## config.mk

```make
export PLATFORM = ihp-sg13g2
export DESIGN_NAME = country_road_detector
export DESIGN_NICKNAME = d
export VERILOG_FILES = /design/src/rtl/traffic_pkg.sv /design/src/rtl/sensor_debounce.sv /design/src/rtl/country_road_detector.sv
export SDC_FILE = /design/constraint.sdc
export NUM_CORES = 1
export LEC_CHECK = 0
export ABC_AREA = 1
export ABC_CLOCK_PERIOD_IN_PS = 2100
export BUFFER_PORTS_ARGS = -buffer_cell sg13g2_buf_2
export CAP_MARGIN = 20
export CORE_MARGIN = 25
export CORE_UTILIZATION = 64
export CTS_BUF_LIST = sg13g2_buf_8
export DETAILED_ROUTE_END_ITERATION = 8
export HOLD_SLACK_MARGIN = 0.15
export PLACE_DENSITY = 0.95
export SLEW_MARGIN = 10
export SYNTH_ARGS = -nofsm -noshare
export SYNTH_HDL_FRONTEND = slang
export SYNTH_SLANG_ARGS = --single-unit
```

## constraint.sdc

```tcl
create_clock -name clk -period 2.1 [get_ports clk]
set_clock_uncertainty 0.05 [all_clocks]
set_input_delay 0.21 -clock clk [delete_from_list [all_inputs] [get_ports clk]]
set_output_delay 0.21 -clock clk [all_outputs]
set_load 0.01 [all_outputs]
```

## src/rtl/traffic_pkg.sv

```systemverilog
// -----------------------------------------------------------------------------
// traffic_pkg
//
// Definitions shared between the traffic signal controller and the
// country-road vehicle detector:
//   - RED / YELLOW / GREEN : one-hot RYG lamp codes as seen on the
//                            controller's country-road lamp bus
//   - det_state_t          : detector FSM state encoding
//   - lamp_is_legal()      : true for exactly one of the three lamp codes
//
// There are no ports; this file only declares types, constants and a helper.
// -----------------------------------------------------------------------------
package traffic_pkg;

  // Lamp bus is ordered {R, Y, G}.
  localparam logic [2:0] RED    = 3'b100;
  localparam logic [2:0] YELLOW = 3'b010;
  localparam logic [2:0] GREEN  = 3'b001;

  typedef enum logic [1:0] {
    DET_IDLE    = 2'd0,  // no cars waiting, no request
    DET_REQ     = 2'd1,  // request raised, waiting for the country green
    DET_SERVE   = 2'd2,  // country green being served
    DET_HOLDOFF = 2'd3   // request withdrawn, waiting out the red gap
  } det_state_t;

  function automatic logic lamp_is_legal(input logic [2:0] lamp);
    return (lamp == RED) || (lamp == YELLOW) || (lamp == GREEN);
  endfunction

endpackage

```

## src/rtl/sensor_debounce.sv

```systemverilog
// -----------------------------------------------------------------------------
// sensor_debounce
//
// Brings the asynchronous inductive-loop sensor into the clk domain with a
// two-flop synchronizer, then filters it. The filtered output only changes
// once the synchronized value has differed from it for DEBOUNCE consecutive
// cycles; any shorter excursion is discarded.
//
// Parameters:
//   DEBOUNCE : consecutive differing cycles needed to toggle presence (>= 1)
//
// Ports:
//   clk      in  : clock, rising edge
//   clear_n  in  : synchronous active-low reset
//   sensor   in  : raw loop sensor, asynchronous, 1 = vehicle over loop
//   presence out : debounced sensor level
// -----------------------------------------------------------------------------
module sensor_debounce #(
  parameter int DEBOUNCE = 4
) (
  input  logic clk,
  input  logic clear_n,
  input  logic sensor,
  output logic presence
);

  // The counter only ever holds 0 .. DEBOUNCE-1: on the DEBOUNCE-th differing
  // cycle it is cleared instead of incremented.
  localparam int CW = (DEBOUNCE > 1) ? $clog2(DEBOUNCE) : 1;
  localparam logic [CW-1:0] CNT_LAST = CW'(DEBOUNCE - 1);

  // sync_reg[0] is the metastability-catching flop, sync_reg[1] is the
  // stable synchronized sample.
  logic [1:0]    sync_reg;
  logic [CW-1:0] cnt_reg;
  logic          presence_reg;

  always_ff @(posedge clk) begin
    if (!clear_n) begin
      sync_reg     <= 2'b00;
      cnt_reg      <= '0;
      presence_reg <= 1'b0;
    end else begin
      sync_reg <= {sync_reg[0], sensor};

      if (sync_reg[1] == presence_reg) begin
        // Agreement restarts the run; a glitch never accumulates.
        cnt_reg <= '0;
      end else if (cnt_reg == CNT_LAST) begin
        presence_reg <= sync_reg[1];
        cnt_reg      <= '0;
      end else begin
        cnt_reg <= cnt_reg + 1'b1;
      end
    end
  end

  assign presence = presence_reg;

endmodule

```

## src/rtl/country_road_detector.sv

```systemverilog
// -----------------------------------------------------------------------------
// country_road_detector
//
// Vehicle-detection front end for the country-road approach. Conditions the
// loop sensor (sensor_debounce), counts queued cars and drives the
// controller's `signal` request. The request closes the loop on the
// controller's country lamp: it is withdrawn once the queue is empty or a
// maximum green time has been served, and a new request is then held off
// until the lamp has been RED for HOLDOFF cycles.
//
// Car counting happens one clock after a debounced presence edge:
//   rising edge while the lamp is not GREEN -> car arrived, +1 (saturating)
//   falling edge while the lamp is GREEN    -> car left,    -1 (floor 0)
//   every other edge is ignored.
// The count is never touched by the FSM; cars still queued when a green
// ends simply re-request after the hold-off.
//
// Build option:
//   COUNTRY_LAMP_CHECK_EN : when defined, any lamp code other than RED,
//   YELLOW or GREEN sets the sticky `lamp_fault` flag, and the FSM is held
//   in IDLE (no request) from that edge until clear_n. Counting continues.
//   When undefined, `lamp_fault` is tied low.
//
// Parameters:
//   DEBOUNCE  : sensor debounce length in cycles (>= 1)
//   MAX_GREEN : max cycles of country GREEN served per request (>= 2)
//   HOLDOFF   : cycles of country RED required before re-requesting (>= 1)
//   CNT_W     : car counter width
//
// Ports:
//   clk          in  : clock, rising edge
//   clear_n      in  : synchronous active-low reset, dominates everything
//   sensor       in  : raw loop sensor, asynchronous
//   country_road in  : controller country lamp, one-hot {R,Y,G}
//   signal       out : car request to controller (decoded from state)
//   presence     out : debounced sensor
//   car_count    out : queued cars
//   lamp_fault   out : illegal lamp code seen (sticky)
// -----------------------------------------------------------------------------
module country_road_detector
  import traffic_pkg::*;
#(
  parameter int DEBOUNCE  = 4,
  parameter int MAX_GREEN = 20,
  parameter int HOLDOFF   = 6,
  parameter int CNT_W     = 8
) (
  input  logic             clk,
  input  logic             clear_n,
  input  logic             sensor,
  input  logic [2:0]       country_road,
  output logic             signal,
  output logic             presence,
  output logic [CNT_W-1:0] car_count,
  output logic             lamp_fault
);

  // Green timer holds 0 .. MAX_GREEN-1, gap timer holds 0 .. HOLDOFF-1.
  localparam int GW = (MAX_GREEN > 1) ? $clog2(MAX_GREEN) : 1;
  localparam int HW = (HOLDOFF > 1) ? $clog2(HOLDOFF) : 1;
  localparam logic [GW-1:0] GREEN_LAST = GW'(MAX_GREEN - 1);
  localparam logic [HW-1:0] GAP_LAST   = HW'(HOLDOFF - 1);

  logic lamp_green;
  logic lamp_red;
  logic force_idle;

  assign lamp_green = (country_road == GREEN);
  assign lamp_red   = (country_road == RED);

  // ---------------------------------------------------------------------------
  // Sensor conditioning
  // ---------------------------------------------------------------------------
  logic presence_db;

  sensor_debounce #(
    .DEBOUNCE (DEBOUNCE)
  ) u_debounce (
    .clk      (clk),
    .clear_n  (clear_n),
    .sensor   (sensor),
    .presence (presence_db)
  );

  assign presence = presence_db;

  // ---------------------------------------------------------------------------
  // Car counter
  // ---------------------------------------------------------------------------
  logic             presence_prev_reg;
  logic [CNT_W-1:0] car_count_reg;
  logic             presence_rise;
  logic             presence_fall;

  assign presence_rise = presence_db & ~presence_prev_reg;
  assign presence_fall = ~presence_db & presence_prev_reg;

  always_ff @(posedge clk) begin
    if (!clear_n) begin
      presence_prev_reg <= 1'b0;
      car_count_reg     <= '0;
    end else begin
      presence_prev_reg <= presence_db;

      if (presence_rise && !lamp_green) begin
        if (!(&car_count_reg)) begin
          car_count_reg <= car_count_reg + 1'b1;
        end
      end else if (presence_fall && lamp_green) begin
        if (car_count_reg != '0) begin
          car_count_reg <= car_count_reg - 1'b1;
        end
      end
    end
  end

  assign car_count = car_count_reg;

  // ---------------------------------------------------------------------------
  // Lamp code checking
  // ---------------------------------------------------------------------------
`ifdef COUNTRY_LAMP_CHECK_EN
  logic lamp_fault_reg;
  logic lamp_bad;

  assign lamp_bad = !lamp_is_legal(country_road);

  always_ff @(posedge clk) begin
    if (!clear_n) begin
      lamp_fault_reg <= 1'b0;
    end else if (lamp_bad) begin
      lamp_fault_reg <= 1'b1;
    end
  end

  // The FSM is forced idle on the very edge that captures the bad code, so
  // the request drops together with lamp_fault rising.
  assign force_idle = lamp_fault_reg | lamp_bad;
  assign lamp_fault = lamp_fault_reg;
`else
  assign force_idle = 1'b0;
  assign lamp_fault = 1'b0;
`endif

  // ---------------------------------------------------------------------------
  // Request FSM
  // ---------------------------------------------------------------------------
  det_state_t    state_reg;
  logic [GW-1:0] green_tmr_reg;
  logic [HW-1:0] gap_tmr_reg;

  always_ff @(posedge clk) begin
    if (!clear_n) begin
      state_reg     <= DET_IDLE;
      green_tmr_reg <= '0;
      gap_tmr_reg   <= '0;
    end else if (force_idle) begin
      state_reg     <= DET_IDLE;
      green_tmr_reg <= '0;
      gap_tmr_reg   <= '0;
    end else begin
      case (state_reg)
        DET_IDLE: begin
          if (car_count_reg != '0) begin
            state_reg <= DET_REQ;
          end
        end

        DET_REQ: begin
          if (lamp_green) begin
            state_reg     <= DET_SERVE;
            green_tmr_reg <= '0;
          end
        end

        DET_SERVE: begin
          // Queue-empty exit wins over the max-green exit. A car still over
          // the loop keeps the green even if the counter reads zero.
          if ((car_count_reg == '0) && !presence_db) begin
            state_reg   <= DET_HOLDOFF;
            gap_tmr_reg <= '0;
          end else if (green_tmr_reg == GREEN_LAST) begin
            state_reg   <= DET_HOLDOFF;
            gap_tmr_reg <= '0;
          end else begin
            green_tmr_reg <= green_tmr_reg + 1'b1;
          end
        end

        DET_HOLDOFF: begin
          // Only an unbroken run of RED cycles counts toward the gap.
          if (lamp_red) begin
            if (gap_tmr_reg == GAP_LAST) begin
              state_reg <= DET_IDLE;
            end else begin
              gap_tmr_reg <= gap_tmr_reg + 1'b1;
            end
          end else begin
            gap_tmr_reg <= '0;
          end
        end

        default: begin
          state_reg <= DET_IDLE;
        end
      endcase
    end
  end

  assign signal = (state_reg == DET_REQ) || (state_reg == DET_SERVE);

endmodule
```

## ihp-sg13g2_excerpts/config.mk

```make
# Some lines of ihp-sg13g2/config.mk
# A value set with ?= is a default, which the design's own settings replace.
export DONT_USE_CELLS += \
sg13g2_lgcp_1 \
sg13g2_sighold \
sg13g2_slgcp_1 \
sg13g2_dfrbp_2
export MIN_ROUTING_LAYER    ?= Metal2
export MAX_ROUTING_LAYER    ?= Metal5
```

## ihp-sg13g2_excerpts/tech.lef

```lef
# Some lines of ihp-sg13g2/lef/sg13g2_tech.lef
LAYER Metal1
  TYPE ROUTING ;
  DIRECTION HORIZONTAL ;
  PITCH 0.42 ;
  WIDTH 0.16 ;
END Metal1
LAYER Metal2
  TYPE ROUTING ;
  DIRECTION VERTICAL ;
  PITCH 0.48 ;
  WIDTH 0.20 ;
END Metal2
LAYER Metal3
  TYPE ROUTING ;
  DIRECTION HORIZONTAL ;
  PITCH 0.42 ;
  WIDTH 0.20 ;
END Metal3
LAYER Metal4
  TYPE ROUTING ;
  DIRECTION VERTICAL ;
  PITCH 0.48 ;
  WIDTH 0.20 ;
END Metal4
LAYER Metal5
  TYPE ROUTING ;
  DIRECTION HORIZONTAL ;
  PITCH 0.42 ;
  WIDTH 0.20 ;
END Metal5
# Some lines of ihp-sg13g2/lef/sg13g2_stdcell.lef
SITE CoreSite
  CLASS CORE ;
  SIZE 0.48 BY 3.78 ;
END CoreSite
```

## ihp-sg13g2_excerpts/setRC.tcl

```tcl
# Some lines of ihp-sg13g2/setRC.tcl
# Resistance in kohm and capacitance in pF, per um of wire. Final timing uses extracted values instead.
set_layer_rc -layer Metal2 -resistance 2.53519E-03 -capacitance 1.69121E-04
set_layer_rc -layer Metal3 -resistance 1.54329E-03 -capacitance 1.82832E-04
set_layer_rc -layer Metal4 -resistance 6.31424E-04 -capacitance 1.66454E-04
set_layer_rc -layer Metal5 -resistance 6.84051E-04 -capacitance 8.57431E-05
set_wire_rc -signal -resistance 2.07259E-03 -capacitance 1.73072E-04
set_wire_rc -clock -resistance 2.48603E-03 -capacitance 1.44812E-04
```

## ihp-sg13g2_excerpts/cells.lib

```liberty
/* Excerpt of the cell library that the flow read, with its values unchanged. It holds, for a
   selection of cell families, the type with the most total area after synthesis (run 1). It also
   covers part of the worst setup path after layout (run 1). Delay tables are given for some arcs of
   that path, cut to the rows and columns near its slews and loads. Where several tables fit an
   arc's edges, the slowest sets its delay; tables that set no delay on this path are left out.
   Other cells, attributes and tables are omitted. */
/* ihp-sg13g2/lib/sg13g2_stdcell_typ_1p20V_25C.lib */
library (sg13g2_stdcell_typ_1p20V_25C) {
  delay_model : table_lookup;
  capacitive_load_unit (1,pf);
  leakage_power_unit : "1pW";
  time_unit : "1ns";
  voltage_unit : "1V";
  nom_temperature : 25;
  nom_voltage : 1.2;
  operating_conditions (sg13g2_stdcell_typ_1p20V_25C) {
    process : 1;
    temperature : 25;
    voltage : 1.2;
  }
  lu_table_template (TIMING_DELAY_7x7ds1) {
    variable_1 : input_net_transition;
    variable_2 : total_output_net_capacitance;
  }
  cell (sg13g2_dfrbpq_1) {
    area : 48.9888;
    cell_leakage_power : 510.516;
    pin (Q) {
      direction : "output";
      function : "IQ";
      timing () {
        related_pin : "CLK";
        timing_sense : non_unate;
        timing_type : rising_edge;
        cell_rise (TIMING_DELAY_7x7ds1) {
          index_1 ("0.0186, 0.0966");
          index_2 ("0.001, 0.0234, 0.039");
          values ( \
            "0.156312, 0.221556, 0.264872", \
            "0.193883, 0.259702, 0.303134" \
          );
        }
      }
    }
    pin (CLK) {
      direction : "input";
      capacitance : 0.00276968;
      rise_capacitance : 0.00296935;
      fall_capacitance : 0.00253673;
    }
    pin (D) {
      direction : "input";
      capacitance : 0.00141962;
      rise_capacitance : 0.00140953;
      fall_capacitance : 0.00142972;
    }
    pin (RESET_B) {
      direction : "input";
      capacitance : 0.00508666;
      rise_capacitance : 0.00509659;
      fall_capacitance : 0.00507838;
    }
    ff (IQ,IQN) {
      clear : "RESET_B'";
      clocked_on : "CLK";
      next_state : "D";
    }
  }
  cell (sg13g2_inv_4) {
    area : 10.8864;
    pin (Y) {
      direction : "output";
      function : "!(A)";
      timing () {
        related_pin : "A";
        timing_sense : negative_unate;
        timing_type : combinational;
        cell_fall (TIMING_DELAY_7x7ds1) {
          index_1 ("0.0186, 0.0966, 0.174");
          index_2 ("0.001, 0.0936, 0.156");
          values ( \
            "0.0162646, 0.0721143, 0.106943", \
            "0.0319803, 0.117677, 0.155566", \
            "0.0399339, 0.151627, 0.196367" \
          );
        }
      }
    }
    pin (A) {
      direction : "input";
      capacitance : 0.0112211;
      rise_capacitance : 0.0114223;
      fall_capacitance : 0.0110198;
    }
  }
  cell (sg13g2_nand2_1) {
    area : 7.2576;
    cell_leakage_power : 81.2456;
    pin (Y) {
      direction : "output";
      function : "!(A*B)";
    }
    pin (A) {
      direction : "input";
      capacitance : 0.00288593;
      rise_capacitance : 0.00292764;
      fall_capacitance : 0.00284422;
    }
    pin (B) {
      direction : "input";
      capacitance : 0.00297812;
      rise_capacitance : 0.00309603;
      fall_capacitance : 0.0028602;
    }
  }
  cell (sg13g2_nand2_2) {
    area : 10.8864;
    pin (Y) {
      direction : "output";
      function : "!(A*B)";
      timing () {
        related_pin : "B";
        timing_sense : negative_unate;
        timing_type : combinational;
        cell_fall (TIMING_DELAY_7x7ds1) {
          index_1 ("0.0186, 0.0966");
          index_2 ("0.001, 0.0468");
          values ( \
            "0.0335398, 0.133185", \
            "0.0573555, 0.170153" \
          );
        }
      }
    }
    pin (A) {
      direction : "input";
      capacitance : 0.00559162;
      rise_capacitance : 0.00568422;
      fall_capacitance : 0.00549903;
    }
    pin (B) {
      direction : "input";
      capacitance : 0.00571313;
      rise_capacitance : 0.00595231;
      fall_capacitance : 0.00547395;
    }
  }
  cell (sg13g2_nor2b_1) {
    area : 9.072;
    pin (Y) {
      direction : "output";
      function : "!(A+!B_N)";
      timing () {
        related_pin : "A";
        timing_sense : negative_unate;
        timing_type : combinational;
        cell_rise (TIMING_DELAY_7x7ds1) {
          index_1 ("0.0186, 0.0966");
          index_2 ("0.001, 0.0234");
          values ( \
            "0.035322, 0.168088", \
            "0.0582541, 0.20336" \
          );
        }
      }
    }
    pin (A) {
      direction : "input";
      capacitance : 0.00292348;
      rise_capacitance : 0.00299738;
      fall_capacitance : 0.00284958;
    }
    pin (B_N) {
      direction : "input";
      capacitance : 0.00226593;
      rise_capacitance : 0.00229613;
      fall_capacitance : 0.00223574;
    }
  }
  cell (sg13g2_o21ai_1) {
    area : 9.072;
    cell_leakage_power : 126.64;
    pin (Y) {
      direction : "output";
      function : "!((A1+A2)*B1)";
    }
    pin (A1) {
      direction : "input";
      capacitance : 0.00337155;
      rise_capacitance : 0.00346418;
      fall_capacitance : 0.00327892;
    }
    pin (A2) {
      direction : "input";
      capacitance : 0.0033406;
      rise_capacitance : 0.00352754;
      fall_capacitance : 0.00315366;
    }
    pin (B1) {
      direction : "input";
      capacitance : 0.00320963;
      rise_capacitance : 0.00329962;
      fall_capacitance : 0.00311964;
    }
  }
  cell (sg13g2_xnor2_1) {
    area : 14.5152;
    cell_leakage_power : 194.767;
    pin (Y) {
      direction : "output";
      function : "!(A^B)";
      timing () {
        related_pin : "B";
        timing_sense : positive_unate;
        timing_type : combinational;
        when : "A";
        cell_fall (TIMING_DELAY_7x7ds1) {
          index_1 ("0.0186, 0.0966, 0.174");
          index_2 ("0.001, 0.0234");
          values ( \
            "0.0719399, 0.16319", \
            "0.103958, 0.197621", \
            "0.124748, 0.219568" \
          );
        }
      }
    }
    pin (A) {
      direction : "input";
      capacitance : 0.00562179;
      rise_capacitance : 0.00565498;
      fall_capacitance : 0.0055886;
    }
    pin (B) {
      direction : "input";
      capacitance : 0.00508831;
      rise_capacitance : 0.00510961;
      fall_capacitance : 0.00506701;
    }
  }
}
```

The excerpt's cells in the synthesized netlist (run 1)
- cells by type (cell type ; number ; total area (µm²)):
    dfrbpq_1 ; 24 ; 1175.7
    o21ai_1 ; 18 ; 163.3
    nand2_1 ; 22 ; 159.7
    xnor2_1 ; 9 ; 130.6
    nor2b_1 ; 10 ; 90.7
    nand2_2 ; 3 ; 32.7
    inv_4 ; 1 ; 10.9
    types not in the excerpt (19) ; 97 ; 832.7
    all cells ; 184 ; 2596.3

Worst setup path after layout (run 1), arc by arc
Extracted parasitics: loads include the wires, and delays are computed at the effective capacitance, not at the whole load.
- kind: register -> register
- launch clock arrival: 0.1417 ns
- arc by arc (cell type ; arc ; edges ; wire delay to the input (ns) ; input transition (ns) ; output load (pF) ; cell delay (ns)):
    dfrbpq_1 ; CLK->Q ; rise->rise ; 0.0000 ; 0.0271 ; 0.0330 ; 0.2523
    inv_4 ; A->Y ; rise->fall ; 0.0001 ; 0.1390 ; 0.0136 ; 0.0499
    nor2_2 ; B->Y ; fall->rise ; 0.0001 ; 0.0344 ; 0.0150 ; 0.0796
    nand2_2 ; B->Y ; rise->fall ; 0.0001 ; 0.0788 ; 0.0376 ; 0.1395
    xnor2_1 ; B->Y ; fall->fall ; 0.0005 ; 0.1269 ; 0.0175 ; 0.1814
    nor2_2 ; B->Y ; fall->rise ; 0.0002 ; 0.1284 ; 0.0054 ; 0.0736
    nand3_1 ; C->Y ; rise->fall ; 0.0001 ; 0.0584 ; 0.0081 ; 0.1140
    nand2_2 ; A->Y ; fall->rise ; 0.0001 ; 0.0916 ; 0.0139 ; 0.0628
    nand3_1 ; A->Y ; rise->fall ; 0.0002 ; 0.0495 ; 0.0115 ; 0.1197
    nand2_1 ; A->Y ; fall->rise ; 0.0002 ; 0.1310 ; 0.0046 ; 0.0636
    nand2b_1 ; B->Y ; rise->fall ; 0.0000 ; 0.0490 ; 0.0038 ; 0.0594
    nor2b_1 ; B_N->Y ; fall->fall ; 0.0000 ; 0.0388 ; 0.0041 ; 0.0751
    nor2b_1 ; A->Y ; fall->rise ; 0.0000 ; 0.0270 ; 0.0054 ; 0.0642
- arrival time: 1.4784 ns
- required time: 2.0654 ns
- slack: 0.5871 ns

==> impl_results.md, run 1 <==
* Status: completed
* Post-DP Area at 0.00290 mm^2
* Max cap viols at 0
* Slowest CP cell: dfrbpq_1
* Bufs and invs on worst path at 1
* Final period util at 72.0%
* CP max stage delay at 0.25 ns
* Postcts setup bufs at 0
* Mapped Area at between 0.002 and 0.003 mm^2
* Die Ht at 114 um
* Compound-Gate Fraction of Synth Area at 12.3%
* Worst Path Arrival at 1.48 ns
* P&R area growth vs syn at 16.1%
* Min-delay worst type: in2reg
* Clock Latency Late Sink at 0.14 ns
* Detailed placement HPWL at 3490 um
* Max Slew Vio Count at 0
* CTS hold repair buffers at 0
* NetSw at 158 uW
* Final WL at 4470 um
* Main synth FF type: dfrbpq_1
* Clock sinks at 24
* Largest net degree at the start of global routing at 9
* Critical path peak fanout at 7
* Clock root buffer: buf_8
* Wl on Metal2 at 2570 um
* Wire per inst at 19.7 um
* Initial core utilization at 68.3%
* Clk pwr share at 28.2%
* Largest family of logic cells by synthesized area: simple AND/OR/NAND/NOR gates
* Share of power burned in registers at 65.3%
* Pwr Total at between 900 and 1000 uW
* Setup WS post-layout at 0.587 ns
* Avg Cell Area, Syn at 14.1 um^2
* Tap cells at 0
* Worst setup EP type: register
* Num CTS Buffers at 5
* Die area at between 0.01 and 0.015 mm^2
* Setup TNS Final at 0 ns
* DRC errors left at 0
* Clk pin slew, worst setup/hold paths at 0.03 ns
* GR Util Metal4 at 0%
* Final Instance Area at 0.00302 mm^2
* Max-fanout violation count at 0
* Antenna viol nets, final at 0
* Leakage dissipation at roughly 0.066 uW
* Grt peak-use layer: Metal2
* Comb pwr share at 6.6%
* Total GRT Usage at 5.29%
* DRT iter0 DRCs at approximately 120
* Post-CTS Resized at 0
* Core Footprint at 0.00380 mm^2
* Power Internal at 838 uW
* Ant diodes at 0
* Share of cells above drive strength 1 at 13.7%
* Total number of vias at 1,284
* Metal3 global-route usage at under 10%
* Layout Nets at 235
* Synth Warn # at 1
* Worst slew pin tran at between 0.15 and 0.2 ns
* XOR/XNOR Fraction of Synth Area at 7.83%
* Metal3 WL at about 1700 um
* Congestion Overflow GR at 0
* TritonCTS clock tree: built
* DR WL Metal4 at 162 um
* PwrDens at 330 mW/mm^2
* Worst slew margin at between 90 and 100%
* Register cell area after layout at 0.00118 mm^2
* # fillers at ~160
* CP Cell Sequence: inv_4, nor2_2, nand2_2, xnor2_1, nor2_2, nand3_1, nand2_2, nand3_1, nand2_1, nand2b_1, nor2b_1, nor2b_1
* Seq cells post-synth at 24
* Initial antenna violation count at 0
* First-pass GRT wire length at 7460 um
* Worst Path Required at 2.07 ns
* Syn Inst Count at 184
* RSZ-0062 raised after global routing: no
* Routability Congestion at 0.478
* PortBufs at 15
* Top delay family on crit path: simple AND/OR/NAND/NOR gates
* Pre-CTS setup slack at about 0.62 ns
* Yosys cell types at 26
* Final hold vios at 0
* Fmax at approximately 660 MHz
* Area taken by multi-input logic gates at roughly 0.0012 mm^2
* Final Setup Violations at 0
* Seq/Total Area, Yosys at 45.3%
* Setup Crit Path Kind: reg2reg
* Mux contribution to synthesized area at 0%
* I/O pins at 17
* Vias in the first global route at approximately 1,300
* FP Rows at 16
* Min cycle time layout at approximately 1.5 ns
* Htree depth at 2
* Simple-gate share of the synthesized area at ~28%
* Die span in x at 114 um
* Global routing usage on Metal2 at 14.3%
* VDD IR max at 2.24 mV
* Switching share of power at 15.9%
* Crit path launch type: register
* Largest register FFs at 8
* Vias/cell at 5.66
* Pre-antenna DRT Iters at 4
* Clk buf depth at 2
-- metrics by stage --
step / utilization, % / hold WS [ns] / cells
floorplan: - / 0.191 / 207
CTS: 79.3 / 0.165 / 227
global route: 79.3 / 0.167 / 227
detailed placement: 76.2 / 0.208 / 222
global placement: 76.2 / 0.198 / 222
finish: 79.3 / 0.170 / 227
-- cells by family (layout without fill, tap and decap cells) --
group                  after synthesis  count (layout)
XOR/XNOR                            14              14
buffers and inverters               27              47
flip-flops                          24              24
AND/OR/NAND/NOR                     83              83
other                                2              25
AO/OA/AOI/OAI                       34              34
-- power groups by stage --
stage,Sequential (uW),Combinational (uW),Clock (uW)
detailed placement,655,63.3,0
floorplan,651,44.6,0
global route,651,74.0,303
CTS,649,64.0,286
finish,650,65.3,281
global placement,653,59.6,0
-- cells in the mapped netlist, types with 3 or more instances --
cell	n	share of area (%)
dfrbpq_1	24	45
buf_1	3	0.84
xor2_1	5	2.8
nor2b_1	10	3.5
o21ai_1	18	6.3
nor3_1	8	2.8
a21oi_1	12	4.2
nand2_1	22	6.1
nand2_2	3	1.3
nor2_1	17	4.8
a22oi_1	3	1.3
inv_1	22	4.6
nand3_1	9	3.1
nor2_2	3	1.3
nand2b_1	4	1.4
xnor2_1	9	5.0
nand4_1	3	1.3
-- cell type report --
cell class / count / share of cell area (%)
inverter: 23 / 4.33
tie: 25 / 6.02
multi-input combinational: 131 / 41.3
timing repair buffer: 19 / 5.48
clock buffer: 5 / 3.91
sequential: 24 / 39.0
-- cells in the final DEF, fill, tap and decap left out, types with 3 or more instances in the layout --
cell type,netlist,layout
dfrbpq_1,24,24
buf_2,1,15
buf_1,3,4
nand2_1,22,22
nand2_2,3,3
nor2_1,17,17
nand2b_1,4,4
inv_1,22,22
nor2b_1,10,10
nand4_1,3,3
buf_8,0,5
a21oi_1,12,12
tiehi,1,24
nand3_1,9,9
a22oi_1,3,3
o21ai_1,18,18
xnor2_1,9,9
nor2_2,3,3
nor3_1,8,8
xor2_1,5,5
-- per-layer routing --
metal   vias up  share of wire (%)
Metal1      679                  -
Metal5        -                  0
Metal3       37                 39
Metal4        0                3.6
Metal2      568                 57
-- path summary, 6_finish.rpt --
path	start	end	slack (ns)	cells after the start
hold reg to reg	u_debounce.cnt_reg[0]	u_debounce.cnt_reg[0]	0.21	1
setup / recovery	u_debounce.presence	car_count[7]	0.59	12
setup reg to reg	u_debounce.presence	car_count[7]	0.59	12
hold / removal	sensor	u_debounce.sync_reg[0]	0.17	3
-- worst min-delay path, delay by kind of cell --
family	cells	cell delay, ns
buf+inv	2	0.09
simple gates	1	0.03
Note: power is estimated with default switching activity, not from simulation.
==> run 2, diff against run 1 <==
--- a/config.mk
+++ b/config.mk
@@ -6,15 +6,16 @@
 export NUM_CORES = 1
 export LEC_CHECK = 0
 export ABC_AREA = 1
-export ABC_CLOCK_PERIOD_IN_PS = 2100
+export ABC_CLOCK_PERIOD_IN_PS = 1370
 export BUFFER_PORTS_ARGS = -buffer_cell sg13g2_buf_2
 export CAP_MARGIN = 20
+export CORE_ASPECT_RATIO = 1.25
 export CORE_MARGIN = 25
-export CORE_UTILIZATION = 64
+export CORE_UTILIZATION = 54
 export CTS_BUF_LIST = sg13g2_buf_8
 export DETAILED_ROUTE_END_ITERATION = 8
 export HOLD_SLACK_MARGIN = 0.15
-export PLACE_DENSITY = 0.95
+export PLACE_DENSITY = 0.87
 export SLEW_MARGIN = 10
 export SYNTH_ARGS = -nofsm -noshare
 export SYNTH_HDL_FRONTEND = slang
==> constraint.sdc (replaced) <==
create_clock -name clk -period 1.37 [get_ports clk]
set_clock_uncertainty 0.05 [all_clocks]
set_input_delay 0.137 -clock clk [delete_from_list [all_inputs] [get_ports clk]]
set_output_delay 0.137 -clock clk [all_outputs]
set_load 0.01 [all_outputs]
==> run 2 against run 1 <==
Effect of this change:
- largest power group unchanged
- combinational power grew 56%
- total power grew 54%
- critical path type unchanged
- sequential power grew 53%
- wire length grew 1.7%
- die area rose by 11%
- critical endpoint is now car_count[6]
==> impl_results.md, run 2 (synthesis gave the netlist of run 1 again) <==
* Routability Congestion at 0.465 (-2.8%)
* Final hold vios at 0 (unchanged)
* R2R cell count at 9 (-3)
* Max cap viols at 0 (unchanged)
* HP Start: u_debounce.cnt_reg[0]
* Final period util at 99.8% (+28 points)
* Setup Crit Path Kind: reg2reg
* Worst Path Arrival at 1.34 ns (-0.14 ns)
* Clock Latency Late Sink at 0.14 ns (about the same)
* Final Instance Area at 0.00320 mm^2 (+6.0%)
* P&R area growth vs syn at 23.1%
* Total GRT Usage at 4.63% (-0.66 points)
* First-pass GRT wire length at 7150 um (-4.2%)
* Worst setup EP type: register
* Fmax at 731 MHz (+11%)
* PwrDens at 480 mW/mm^2 (+45%)
* Max Slew Vio Count at 0 (unchanged)
* Crit path launch type: register
* Initial core utilization at 55.9% (-12 points)
* Die Ht at 128 um (+12%)
* Initial antenna violation count at 0 (unchanged)
* Die area at 0.0143 mm^2 (+11%)
* Die span in x at 112 um (-1.5%)
* Congestion Overflow GR at 0 (unchanged)
* Most frequent cells in the layout: tiehi (24), dfrbpq_1 (23), nand2_1 (21), inv_1 (21), buf_1 (19)
* Antenna viol nets, final at 0 (unchanged)
* Largest net degree at the start of global routing at 9 (unchanged)
* TritonCTS clock tree: built
* Clk buf depth at 2 (unchanged)
* Clock root buffer: buf_8
* Vias/cell at 5.34 (-5.6%)
* Worst Path Required at 1.34 ns (-0.73 ns)
* VDD IR max at 7.05 mV (+220%)
* Hold Path Depth at 1 (-2)
* Final Setup Violations at 0 (unchanged)
* Core Footprint at 0.00464 mm^2 (+22%)
* Htree depth at 2 (unchanged)
* Hold EP: u_debounce.cnt_reg[0]
* DRC errors left at 0 (unchanged)
* Wire per inst at 18.4 um (-6.5%)
* # fillers at 229 (+42%)
* Worst slew pin tran at 0.202 ns (+0.0120 ns)
* Min-delay worst type: reg2reg
* Leakage dissipation at 0.108 uW (+64%)
* Post-DP Area at 0.00299 mm^2 (+3.3%)
* Clock sinks at 24 (unchanged)
* Commonest non-fill, non-tap cell in the layout: tiehi
* Min cycle time layout at 1.37 ns (-0.146 ns)
* FP Rows at 20 (+4)
* Max-fanout violation count at 0 (unchanged)
* Share of cells above drive strength 1 at 15.4% (+1.7 points)
* Num CTS Buffers at 5 (unchanged)
* Reg2reg setup slack at 0.003 ns (-0.58 ns)
* Final core occ at 68.8% (-11 points)
* Status: completed
* PortBufs at 15 (unchanged)
* R2R Path Start: u_debounce.presence
* Tap cells at 0 (unchanged)
* Detailed placement HPWL at 3340 um (-4.2%)
* Pre-antenna DRT Iters at 4 (unchanged)
* Total number of vias at 1,319 (+2.7%)
* Worst slew margin at 91.9% (-0.48 points)
* Final WL at 4550 um (+1.7%)
* Layout Nets at 255 (+8.5%)
* Vias in the first global route at 1,263 (-3.0%)
* DRT iter0 DRCs at 145 (+19%)
* Clk pin slew, worst setup/hold paths at 0.03 ns (about the same)
* I/O pins at 17 (unchanged)
* RSZ-0062 raised after global routing: yes
* Ant diodes at 0 (unchanged)
* Largest register FFs at 8 (unchanged)
* Critical path peak fanout at 6 (-1)
* RR Endpoint: car_count[6]
[run 2: how the worst max path moves through the flow]
stage,startpoint,endpoint,slack [ns],cells after the start
after floorplan,u_debounce.presence,car_count[7],0.09,13
after global placement,country_road[2],car_count[7],0.07,13
after detailed placement,u_debounce.presence,car_count[7],0.04,13
after CTS,u_debounce.presence,car_count[7],0.02,13
after global routing,u_debounce.presence,car_count[4],-0.09,11
final,u_debounce.presence,car_count[6],0.003,9
[run 2: per-stage QoR]
step	worst slack, ns	total power, uW	hold WS [ns]	cells	setup TNS, ns
2_1_floorplan	0.0879	1070	0.170	207	0
3_3_place_gp	0.0665	1100	0.194	235	0
3_5_place_dp	0.0389	1100	0.200	235	0
4_1_cts	0.0186	1540	0.216	242	0
5_1_grt	-0.0943	1590	0.238	247	-0.250
6_report	0.00267	1530	0.212	247	0
[run 2: layout make-up]
type	count	area [um^2]	share of cell area (%)
multi-input combinational	131	1250	39.2
clock buffer	5	118	3.69
timing repair buffer	39	334	10.4
tie	25	181	5.68
inverter	23	132	4.15
sequential	24	1180	36.9
[run 2: repair_timing]
item	in CTS	in global routing
gates resized for setup	0	6
setup buffers	0	5
endpoints found under the setup margin	0	7
endpoints found under the hold margin	4	0
hold buffers	2	0
[run 2: critical path: stages (launching register included)]
cell and delay (ns):
dfrbpq_2 0.19, inv_4 0.03, nor2_2 0.07, nor2b_2 0.21, buf_2 0.13, xnor2_1 0.16
nor2b_2 0.15, a22oi_1 0.07, xor2_1 0.11, a21oi_1 0.07
[run 2: routing by layer]
layer	wire (um)	track usage (%)	share of wire [%]
Metal5	0	0	0
Metal4	197	0	4.3
Metal3	1620	6.19	36
Metal2	2730	13.3	60
[run 2: power breakdown]
part	internal, uW	switching, uW
registers	979	14.4
clock network	269	169
logic	39.1	62.7
==> run 3, diff against run 2 <==
--- a/config.mk
+++ b/config.mk
@@ -11,11 +11,11 @@
 export CAP_MARGIN = 20
 export CORE_ASPECT_RATIO = 1.25
 export CORE_MARGIN = 25
-export CORE_UTILIZATION = 54
+export CORE_UTILIZATION = 33
 export CTS_BUF_LIST = sg13g2_buf_8
 export DETAILED_ROUTE_END_ITERATION = 8
 export HOLD_SLACK_MARGIN = 0.15
-export PLACE_DENSITY = 0.87
+export PLACE_DENSITY = 0.6
 export SLEW_MARGIN = 10
 export SYNTH_ARGS = -nofsm -noshare
 export SYNTH_HDL_FRONTEND = slang
==> run 3 against run 2 <==
Effect of this change:
- global-route usage decreased by 1.2 points
- critical endpoint is now car_count[7]
- register-to-register slack gained 0.10 ns
- setup slack improved by 0.10 ns
- critical path type unchanged
- clock-buffer cell count unchanged
==> impl_results.md, run 3 (synthesis gave the netlist of run 1 again) <==
* Worst setup EP type: register
* I/O pins at 17 (unchanged)
* Clk pin slew, worst setup/hold paths at 0.03 ns (about the same)
* Min cycle time layout at 1.27 ns (-0.102 ns)
* Register cell area after layout at 0.00118 mm^2 (unchanged)
* Final WL at 4450 um (-2.2%)
* P&R area growth vs syn at 22.3%
* Vias in the first global route at 1,243 (-1.6%)
* CP Cell Sequence: inv_4, nor2_2, nor2b_2, nor2_2, a21oi_2, nand2_2, nand3_1, nand2_2, nand3_1, nand2_1, nand2b_1, nor2b_1, nor2b_1
* Max Slew Vio Count at 0 (unchanged)
* Clock root buffer: buf_8
* DRT iter0 DRCs at 51 (-65%)
* Most frequent cells in the layout: tiehi (24), dfrbpq_1 (23), nand2_1 (21)
* Final Setup Violations at 0 (unchanged)
* Core Footprint at 0.00744 mm^2 (+60%)
* Leakage dissipation at 0.276 uW (+150%)
* Setup TNS Final at 0 ns (unchanged)
* Worst Path Required at 1.35 ns (about the same)
* Detailed placement HPWL at 3570 um (+6.8%)
* VDD IR max at 6.12 mV (-13%)
* Commonest non-fill, non-tap cell in the layout: tiehi
* Final hold vios at 0 (unchanged)
* Max cap viols at 0 (unchanged)
* Crit path launch type: register
* Ant diodes at 0 (unchanged)
* Pre-antenna DRT Iters at 4 (unchanged)
* Area taken by multi-input logic gates at 0.00126 mm^2 (+0.43%)
* Clock sinks at 24 (unchanged)
* Initial antenna violation count at 0 (unchanged)
* First-pass GRT wire length at 7230 um (+1.1%)
* Clk buf depth at 2 (unchanged)
* Setup Crit Path Kind: reg2reg
* Top delay family on crit path: simple AND/OR/NAND/NOR gates
* Total number of vias at 1,206 (-8.6%)
* Share of cells above drive strength 1 at 15.5% (+0.13 points)
* Pre-CTS setup slack at 0.0561 ns (+0.0172 ns)
* # fillers at 479 (+110%)
* Tap cells at 0 (unchanged)
* DRC errors left at 0 (unchanged)
* Layout Nets at 253 (-0.78%)
* Bufs and invs on worst path at 1 (-1)
* Critical path peak fanout at 5 (-1)
* Worst Path Arrival at 1.24 ns (-0.10 ns)
* Die Ht at 149 um (+17%)
* Routability Congestion at 0.460 (-1.1%)
* Antenna viol nets, final at 0 (unchanged)
* PortBufs at 15 (unchanged)
* Max-fanout violation count at 0 (unchanged)
* Finished Layout Cells at 245 (-0.81%)
* Initial core utilization at 34.9% (-21 points)
* Congestion Overflow GR at 0 (unchanged)
* Die span in x at 129 um (+15%)
* TritonCTS clock tree: built
* Fmax at 790 MHz (+8.1%)
* CP max stage delay at 0.19 ns (-0.02 ns)
* Htree depth at 2 (unchanged)
* Worst slew pin tran at 0.187 ns (-0.0148 ns)
* Largest net degree at the start of global routing at 9 (unchanged)
* Clock Latency Late Sink at 0.14 ns (about the same)
* Min-delay worst type: reg2reg
* RSZ-0062 raised after global routing: no
* Vias/cell at 4.92 (-7.8%)
* FP Rows at 25 (+25%)
* Hold Slack at 0.208 ns (-0.00430 ns)
* Num CTS Buffers at 5 (unchanged)
* Wire per inst at 18.2 um (-1.4%)
* Die area at 0.0193 mm^2 (+35%)
* Slowest CP cell: dfrbpq_2
* Status: completed
* Worst slew margin at 92.5% (+0.59 points)
* PwrDens at 483 mW/mm^2 (+0.70%)
* Total GRT Usage at 3.44% (-1.2 points)
* Setup WS post-layout at 0.105 ns (+0.102 ns)
* Final period util at 92.3% (-7.5 points)
* Placed insts at 235 (unchanged)
* Largest register FFs at 8 (unchanged)
==> run 3: power by group <==
group	switching, uW	internal (uW)
Clock	172	269
Combinational	61.6	38.0
Sequential	14.7	979
Total	248	1290
==> run 3: repair_timing <==
action                                  4_1_cts  5_1_grt
setup buffers                                 0        4
endpoints found under the hold margin         1        0
gates resized for setup                       0        7
endpoints found under the setup margin        0        8
hold buffers                                  1        0
==> run 3: worst reg2reg max path: cells and delay by family, from the launching register on <==
family / cells / stage delay, ns
simple gates: 11 / 0.80
compound gates: 1 / 0.09
buf+inv: 1 / 0.03
flops: 1 / 0.19
==> run 3: per-stage QoR <==
stage	cell area, um^2	power (uW)	utilization [%]
4_1_cts	3130	1550	42.0
6_report	3180	1530	42.7
3_3_place_gp	2990	1100	40.2
5_1_grt	3180	1590	42.7
3_5_place_dp	2990	1100	40.2
2_1_floorplan	2760	1070	-
==> run 3: final cells by class <==
type,instances,share of cell area (%)
clock buffers,5,3.71
inverters,23,4.23
flip-flops and latches,24,37.1
multi-input cells,131,39.6
repair buffers,37,9.66
tie cells,25,5.71
==> run 3: worst paths after layout <==
path | startpoint | end | slack [ns] | cells after the start
hold reg to reg | u_debounce.sync_reg[0] | u_debounce.sync_reg[1] | 0.21 | 2
hold / removal | u_debounce.sync_reg[0] | u_debounce.sync_reg[1] | 0.21 | 2
setup reg to reg | u_debounce.presence | car_count[7] | 0.10 | 13
setup / recovery | u_debounce.presence | car_count[7] | 0.10 | 13
==> run 3: layer usage <==
| metal | vias to the layer above | global-route usage, % | routed length, um | share of wire [%] |
|---|---|---|---|---|
| Metal1 | 716 | - | - | - |
| Metal2 | 478 | 8.85 | 2650 | 60 |
| Metal3 | 12 | 5.28 | 1760 | 39 |
| Metal4 | 0 | 0 | 43 | 0.97 |
| Metal5 | - | 0 | 0 | 0 |
